## src/rtl/ras_spec_unit.sv

```systemverilog
// ras_spec_unit: speculative return-address stack with checkpoint repair from branch feedback.
module ras_spec_unit #(
    parameter int DEPTH = 8,
    parameter int PW    = 5
) (
    input  logic          clk,
    input  logic          rst,
    input  logic          pred_push_i,
    input  logic          pred_pop_i,
    input  logic [29:0]   pred_ret_addr_i,
    output logic [29:0]   ras_top_o,
    output logic [PW-1:0] ras_ptr_o,
    output logic [PW-1:0] ras_cnt_o,
    output logic          ras_valid_o,
    input  logic          upd_valid_i,
    input  logic          upd_flush_i,
    input  logic [1:0]    upd_br_type_i,
    input  logic [29:0]   upd_pc_i,
    input  logic [PW-1:0] upd_ptr_i,
    input  logic [PW-1:0] upd_cnt_i
);
    localparam int IW = $clog2(DEPTH);
    localparam logic [1:0] BR_PC_RELATIVE = 2'b00;
    localparam logic [1:0] BR_ABSOLUTE    = 2'b01;
    localparam logic [1:0] BR_CALL        = 2'b10;
    localparam logic [1:0] BR_RETURN      = 2'b11;
    localparam logic [PW-1:0] FULL = PW'(DEPTH);

    logic [29:0]   mem_q [DEPTH];
    logic [IW-1:0] ptr_q, ptr_d, wr_idx;
    logic [PW-1:0] cnt_q, cnt_d;
    logic [29:0]   wr_data;
    logic          wr_en;
    logic [IW-1:0] up;
    logic          repair;

    assign up     = upd_ptr_i[IW-1:0];
    assign repair = upd_valid_i & upd_flush_i;

    always_comb begin
        ptr_d   = ptr_q;
        cnt_d   = cnt_q;
        wr_en   = 1'b0;
        wr_idx  = ptr_q + 1'b1;
        wr_data = pred_ret_addr_i;
        if (repair) begin
            if (upd_br_type_i == BR_CALL) begin
                ptr_d   = up + 1'b1;
                cnt_d   = (upd_cnt_i >= FULL) ? FULL : upd_cnt_i + 1'b1;
                wr_en   = 1'b1;
                wr_idx  = up + 1'b1;
                wr_data = upd_pc_i + 30'd1;
            end else if (upd_br_type_i == BR_RETURN) begin
                ptr_d = (upd_cnt_i != '0) ? up - 1'b1 : up;
                cnt_d = (upd_cnt_i != '0) ? upd_cnt_i - 1'b1 : '0;
            end else begin
                ptr_d = up;
                cnt_d = upd_cnt_i;
            end
        end else if (pred_push_i && pred_pop_i) begin
            wr_en  = 1'b1;
            wr_idx = ptr_q;
            cnt_d  = (cnt_q == '0) ? PW'(1) : cnt_q;
        end else if (pred_push_i) begin
            wr_en = 1'b1;
            ptr_d = ptr_q + 1'b1;
            cnt_d = (cnt_q >= FULL) ? FULL : cnt_q + 1'b1;
        end else if (pred_pop_i && cnt_q != '0) begin
            ptr_d = ptr_q - 1'b1;
            cnt_d = cnt_q - 1'b1;
        end
    end

    always_ff @(posedge clk or posedge rst) begin
        if (rst) begin
            ptr_q <= '0;
            cnt_q <= '0;
            for (int i = 0; i < DEPTH; i++) mem_q[i] <= '0;
        end else begin
            ptr_q <= ptr_d;
            cnt_q <= cnt_d;
            if (wr_en) mem_q[wr_idx] <= wr_data;
        end
    end

    assign ras_top_o   = mem_q[ptr_q];
    assign ras_ptr_o   = {{(PW-IW){1'b0}}, ptr_q};
    assign ras_cnt_o   = cnt_q;
    assign ras_valid_o = (cnt_q != '0);
endmodule

```

## config.mk

```make
export PLATFORM = asap7
export DESIGN_NAME = ras_spec_unit
export DESIGN_NICKNAME = d
export VERILOG_FILES = /design/src/rtl/ras_spec_unit.sv
export SDC_FILE = /design/constraint.sdc
export NUM_CORES = 1
export LEC_CHECK = 0
export ABC_AREA = 1
export BUFFER_PORTS_ARGS = -buffer_cell BUFx2_ASAP7_75t_R
export CORE_UTILIZATION = 59
export CORNER = TC
export DETAILED_ROUTE_END_ITERATION = 12
export GPL_TIMING_DRIVEN = 0
export PLACE_DENSITY = 0.8
export SLEW_MARGIN = 20
export SYNTH_ARGS = -nofsm -noshare
export SYNTH_HDL_FRONTEND = slang
export SYNTH_SLANG_ARGS = --single-unit
export TNS_END_PERCENT = 20
```

## constraint.sdc

```tcl
# times in ps, capacitances in fF
create_clock -name clk -period 915 [get_ports clk]
set_input_delay 183 -clock clk [delete_from_list [all_inputs] [get_ports clk]]
set_output_delay 183 -clock clk [all_outputs]
set_load 2 [all_outputs]
```

==> impl_summary.txt, run 1 <==
----------------------------------------------------
[Status]
  Result of the run ... completed

[Timing]
  Post-route fraction of the period consumed by the critical path ... 0.677
  Period minus WS final ... 619 ps
  Count of endpoints failing setup in the final report ... 0
  Measured slew at the worst slew-check pin ... 124 ps
  Worst slew margin relative to its limit ... 0.611
  Unrepaired setup endpoints after global routing ... no
  Final Hold Violating Endpoints ... 0
  Number of pins exceeding their max-slew limit in the final report ... 0
  Clock Skews ... 4.53 ps
  Fmax ... 1610 MHz

[Setup path]
  Critical Path Start ... ptr_q[0]
  Critical path fanouts, max ... 10
  R2R Path Start ... ptr_q[2]
  Critical-path top delay cell ... DFFASRHQNx1
  R2R Setup Slk ... 521 ps
  Arr. time, crit path ... 436 ps
  CP endpoint kind ... primary output
  Kind of start point of the critical path ... flop
  R2R Path End ... mem_q[0]
  Critical Path Max Stage Delay ... 57 ps
  Worst EP required ... 732 ps
  Worst Path Buf+Inv ... 5
  Setup CP Type ... flop to primary output
  Top delay family on crit path ... buffers and inverters
  CP dominant cell by count ... BUFx2
  FF-to-FF path depth ... 8
  Cell Chain, Critical Path ... BUFx3, INVx2, BUFx2, BUFx2, AO21x1, AO21x1, NAND2x1, BUFx2

[Detailed routing]
  Wire length on M4 ... 1040 um
  Routed vias ... 18500
  Number of detailed-routing iterations run before antenna repair ... 4
  Drt wl/cell ... 2.54 um
  Total Wirelength ... 6240 um
  Post-route M2 wirelength ... 1960 um
  M3 WL post-DR ... 3130 um
  Highest routing layer actually used ... M5
  Routed Antenna Nets ... 0
  Detailed Route Iter0 Violations ... 424
  DRC violations left ... 0
  Via density ... 7.55

[Yosys]
  Async set-reset flop share out of synthesis ... 1.00
  Ranking of synthesized cells by instance count ... 400 x AO21x1, 327 x NAND2x1, 248 x DFFASRHQNx1, 242 x AOI21x1, 224 x INVx1
  Sequential-to-total area share from yosys stat ... 0.389
  Most used flip-flop cell after synthesis ... DFFASRHQNx1
  Synth unique cells ... 31
  Instance count of the mapped netlist ... 1891
  Synth area leader ... DFFASRHQNx1
  Post-synthesis sequential element count ... 248
  Warning count from the yosys run ... 1
  Biggest area contributors in the synthesized netlist ... DFFASRHQNx1 39%, AO21x1 14%, NAND2x1 12%
  Yosys top cell area share ... 0.389
  Synthesized cell area ... 242 sq um
  Post-synthesis area per instance ... 0.128 sq um
  Most instantiated library cell after synthesis ... AO21x1

[Hold path]
  Startpoint of the most critical hold path ... ras_cnt_o[0]
  End point of the most critical hold path ... ras_cnt_o[0]
  Worst hold path depth ... 1
  Path class of the lowest-slack min-delay path ... flop to flop

[Clocking]
  # hold bufs at CTS ... 0
  Post-CTS setup buffer count ... 0
  CTS sink count ... 248
  Clock latency on the worst-skew pair ... 105 ps
  Number of buffers added by the clock tree synthesis step ... 30
  Number of gates resized after CTS ... 0
  Cell at the root of the clock tree ... BUFx4
  Maximum root-to-sink buffer count ... 3
  Register clock-pin slew on the reported worst setup and hold paths ... 16 ps
  H-tree lvl count ... 1
  Clock tree from TritonCTS ... done

[Finish]
  Relative area change from synthesis to final layout ... 14.1%
  Antenna diode count ... 0
  Final Net Count ... 2366
  Fraction of final layout cells with drive strength greater than 1 ... 0.169
  Final core utilization ... 0.684

[Floorplanning]
  I/O Pins ... 119
  Core Region ... 404 sq um
  FP Rows ... 74
  DIE WIDTH ... 22.2 um
  Effective utilization at floorplan ... 0.599
  Die area ... 495 sq um
  Die height ... 22.2 um

[GRT]
  Maximum number of pins on one net before global-route repair ... 50
  Via count of the first global-routing pass ... 16600
  Overall overflow remaining after global route ... 0
  First-pass GRT wire length ... 9440 um
  Global routing usage summed across all routing layers ... 0.150

[Placed design]
  PortBufs ... 112
  Final weighted congestion of routability-driven global placement ... 0.607
  Final HPWL from detailed placement ... 4810 um

[Power]
  Share of total power consumed by net switching ... 0.416
  Proportion of power drawn by the clock network ... 0.148
  Internal power of the cells ... 1.15 mW
  Sequential share of power ... 0.329
  Leakage power total ... 175 nW
  Switching pwr ... 0.819 mW
  Power share of the combinational group ... 0.522
  VDD IR-drop max ... 2370 uV
  Power Density ... 7140 nW/um^2
  Total power after layout ... 1.97 mW

[Run]
  Number of maximum-capacitance violations ... 0

----------------------------------------------------
[how the worst max path moves through the flow]
stage / end / cells past startpoint
2_1_floorplan: mem_q[0] / 1
5_1_grt: ras_top_o[26] / 8
3_3_place_gp: ras_cnt_o[0] / 2
3_5_place_dp: mem_q[191] / 11
4_1_cts: ras_top_o[26] / 8
6_report: ras_top_o[26] / 8
[cells in the final DEF (no fill, tap or decap), drive strengths merged]
cell,Yosys,final
OAI22,2,2
AOI21,242,242
AND3,6,6
AND2,28,28
OAI21,120,120
OR3,6,6
NAND2,337,337
OA211,2,2
NOR2,87,87
AO32,1,1
INV,235,235
XNOR2,8,8
AO21,400,400
TIELO,1,2
OA21,15,15
TIEHI,1,248
NOR3,5,5
BUF,123,293
DFFASRHQN,248,248
XOR2,11,11
NAND3,11,11
AO22,1,1
AOI211,1,1
[stage by stage]
stage / hold slack [ps] / setup WS [ps] / std cells / area (sq um) / TNS (ps)
2_1_floorplan: 60.0 / 48.2 / 2139 / 253 / 0
3_3_place_gp: 62.3 / -165 / 2399 / 265 / -38072
3_5_place_dp: 62.0 / 399 / 2404 / 267 / 0
4_1_cts: 61.7 / 300 / 2457 / 276 / 0
5_1_grt: 65.4 / 279 / 2457 / 276 / 0
6_report: 61.5 / 296 / 2457 / 276 / 0
[registers in the layout, indices dropped and copies added (netlist names)]
name	cells
mem_q	240
ptr_q	3
ras_cnt_o	5
[cell type report]
cell class              count  area, sq um
plain buffers             123         9.89
clock buffers              53         8.53
fillers                  2174          128
inverters                 235         10.5
multi-input cells        1283          127
flip-flops and latches    248         94.0
well taps                 148         4.32
tie cells                 250         10.9
repair buffers            117         10.4
[cell families after synthesis]
logic type / synth area share
AO/OA/AOI/OAI: 0.330
buffers and inverters: 0.0843
AND/OR/NAND/NOR: 0.184
XOR/XNOR: 0.0127
other: 0.000362
flip-flops: 0.389
[layer usage]
layer	global-route usage	up-vias
M1	-	6694
M2	0.354	10100
M3	0.311	1608
M4	0.0469	132
M5	0.0212	0
M6	0	0
M7	0	-
[worst reg2reg max path: stages (launching register included)]
cell and delay [ps]:
DFFASRHQNx1 83, INVx1 49, NAND3x1 35, OAI21x1 20, NOR2x1 39, NOR2x1 44
BUFx2 54, AO21x1 37, NAND2x1 14
[power by group through the flow]
stage / Clock, mW / Combinational, mW / Sequential (mW)
floorplan: 0 / 0.837 / 0.645
global placement: 0 / 1.00 / 0.657
detailed placement: 0 / 1.02 / 0.655
CTS: 0.291 / 1.02 / 0.647
global route: 0.303 / 1.07 / 0.656
finish: 0.292 / 1.03 / 0.648
Power figures use the tool's default switching activity.
==> inputs of run 2 (changes only) <==
CORE_UTILIZATION = 56   (was 59)
PLACE_DENSITY = 0.79   (was 0.8)
clock period = 530 ps   (was 915 ps; I/O delays follow)
==> run 2 against run 1 <==
Against the previous run:
- total power rose by 71%
- sequential power grew 73%
- first-iteration DRC count grew 8.7%
- register-to-register slack got worse by 390 ps
==> impl_summary.txt, run 2 (synthesis gave the netlist of run 1 again) <==
----------------------------------------------------
[Status]
  Result of the run ... completed

[GRT]
  First-pass GRT wire length ... 9390 um (-0.61%)
  Global routing usage summed across all routing layers ... 0.146 (-0.00395)
  Maximum number of pins on one net before global-route repair ... 85 (+70%)
  Overall overflow remaining after global route ... 0 (unchanged)
  Via count of the first global-routing pass ... 16500 (-0.83%)

[Timing]
  Accumulated negative setup slack ... 0 ps (unchanged)
  Worst slew margin relative to its limit ... 0.570 (-0.0415)
  Final Hold Violating Endpoints ... 0 (unchanged)
  Unrepaired setup endpoints after global routing ... no
  Period minus WS final ... 515 ps
  Count of endpoints failing setup in the final report ... 0 (unchanged)
  Fmax ... 1940 MHz
  Number of pins exceeding their max-slew limit in the final report ... 0 (unchanged)
  Clock Skews ... 7.36 ps (+2.83 ps)
  Post-route fraction of the period consumed by the critical path ... 0.971
  Measured slew at the worst slew-check pin ... 138 ps (+13.3 ps)

[Finish]
  Fill cells ... 2258 (+3.9%)
  Post-route non-filler standard cell count ... 2458 (+0.041%)
  Relative area change from synthesis to final layout ... 13.7%
  Antenna diode count ... 0 (unchanged)
  Register cell area after layout ... 94.0 sq um (unchanged)
  Leading cell types in the layout, fill and taps excluded ... 400 x AO21x1, 327 x NAND2x1, 248 x DFFASRHQNx1, 248 x TIEHIx1, 242 x AOI21x1
  Register with the highest flop count ... mem_q
  Final Net Count ... 2365 (-0.042%)
  Most frequent standard cell in the layout excluding fill and tap cells ... AO21x1
  Number of flip-flops under the largest register name ... 240 (unchanged)
  Fraction of final layout cells with drive strength greater than 1 ... 0.168 (-0.00108)
  Total area of multi-input combinational cells ... 127 sq um (unchanged)

[Placed design]
  Number of cells in the design after placement ... 2407 (+0.12%)
  PortBufs ... 112 (unchanged)
  Final HPWL from detailed placement ... 4820 um (+0.19%)
  Final weighted congestion of routability-driven global placement ... 0.615 (+1.4%)

[Run]
  Number of maximum-capacitance violations ... 0 (unchanged)

[Power]
  Leakage power total ... 173 nW (-0.90%)
  Total power after layout ... 3.37 mW (+71%)
  Power Density ... 12300 nW/um^2 (+72%)
  VDD IR-drop max ... 4170 uV (+76%)

[Detailed routing]
  Drt wl/cell ... 2.55 um (+0.33%)
  Number of detailed-routing iterations run before antenna repair ... 4 (unchanged)
  Routed vias ... 18600 (+0.18%)
  M3 WL post-DR ... 3140 um (+0.48%)
  Post-route M2 wirelength ... 1970 um (+0.56%)
  Via density ... 7.56 (+0.14%)
  DRC violations left ... 0 (unchanged)
  Routed Antenna Nets ... 0 (unchanged)
  Total Wirelength ... 6270 um (+0.37%)
  Detailed Route Iter0 Violations ... 461 (+8.7%)
  Wire length on M4 ... 1050 um (+0.58%)

[Setup path]
  Setup CP Type ... flop to primary output
  FF-to-FF path depth ... 9 (+1)
  Worst EP required ... 424 ps (-308 ps)
  Critical path fanouts, max ... 10 (unchanged)
  Arr. time, crit path ... 409 ps (-28 ps)
  Kind of start point of the critical path ... flop
  CP endpoint kind ... primary output

[Floorplanning]
  Core Region ... 426 sq um (+5.4%)
  Effective utilization at floorplan ... 0.568 (-0.0310)
  DIE WIDTH ... 22.8 um (+2.4%)
  FP Rows ... 76 (+2.7%)
  Die area ... 519 sq um (+4.9%)
  I/O Pins ... 119 (unchanged)
  Die height ... 22.8 um (+2.4%)

[Clocking]
  Clock tree from TritonCTS ... done
  Register clock-pin slew on the reported worst setup and hold paths ... 16 ps (about the same)
  CTS sink count ... 248 (unchanged)
  H-tree lvl count ... 1 (unchanged)
  Maximum root-to-sink buffer count ... 3 (unchanged)
  # hold bufs at CTS ... 0 (unchanged)
  Cell at the root of the clock tree ... BUFx4
  Number of buffers added by the clock tree synthesis step ... 30 (unchanged)
  Clock latency on the worst-skew pair ... 106 ps (about the same)
  Post-CTS setup buffer count ... 0 (unchanged)

[Hold path]
  Path class of the lowest-slack min-delay path ... primary input to async pin

----------------------------------------------------
## run 2: where the power goes
part	leakage (nW)	switching [mW]	internal [mW]
clock network	10.4	0.201	0.274
registers	44.1	0.159	0.961
logic	118	1.05	0.721
total	173	1.41	1.96
## run 2: area by class of cell
cell class,count,area share
repair buffers,116,0.0361
multi-input cells,1283,0.463
clock inverters,1,0.000318
well taps,152,0.0161
tie cells,250,0.0398
clock buffers,50,0.0282
plain buffers,123,0.0361
flip-flops and latches,248,0.342
inverters,235,0.0386
## run 2: worst max-delay path, stage by stage, from the launching register on
cell and delay [ps]:
DFFASRHQNx1 55, BUFx3 30, INVx3 25, BUFx3 37, BUFx2 43, AO21x1 33
AO21x1 25, NAND2x1 18, BUFx2 25
## run 2: final timing paths
path	startpoint	end	slack [ps]
min	rst	mem_q[43]	31
max	ptr_q[0]	ras_top_o[2]	15
max reg2reg	ptr_q[2]	mem_q[151]	134
max in group asynchronous	rst	mem_q[57]	354
min reg2reg	ras_cnt_o[0]	ras_cnt_o[0]	64
min in group clk	upd_ptr_i[2]	ptr_q[2]	46
## run 2: per-layer routing
layer | share of wire | global-route usage | up-vias
M6 | 0.00080 | 0 | 0
M7 | 0 | 0 | -
M2 | 0.31 | 0.353 | 10100
M3 | 0.50 | 0.306 | 1636
M5 | 0.016 | 0.0177 | 2
M1 | - | - | 6691
M4 | 0.17 | 0.0377 | 125
## run 2: through the flow
step | setup WS [ps] | cell area [sq um] | hold slack, ps | util
detailed placement | 90.5 | 267 | 63.8 | 0.628
floorplan | 90.3 | 253 | 60.0 | -
CTS | 7.32 | 275 | 33.2 | 0.646
global route | 4.29 | 275 | 29.8 | 0.646
finish | 15.5 | 275 | 31.4 | 0.646
global placement | -44.3 | 265 | 61.9 | 0.623
## run 2: what timing repair did
action | CTS | global route
setup endpoints to repair | 8 | 10
pin swaps | 0 | 0
gates resized for setup | 2 | 2
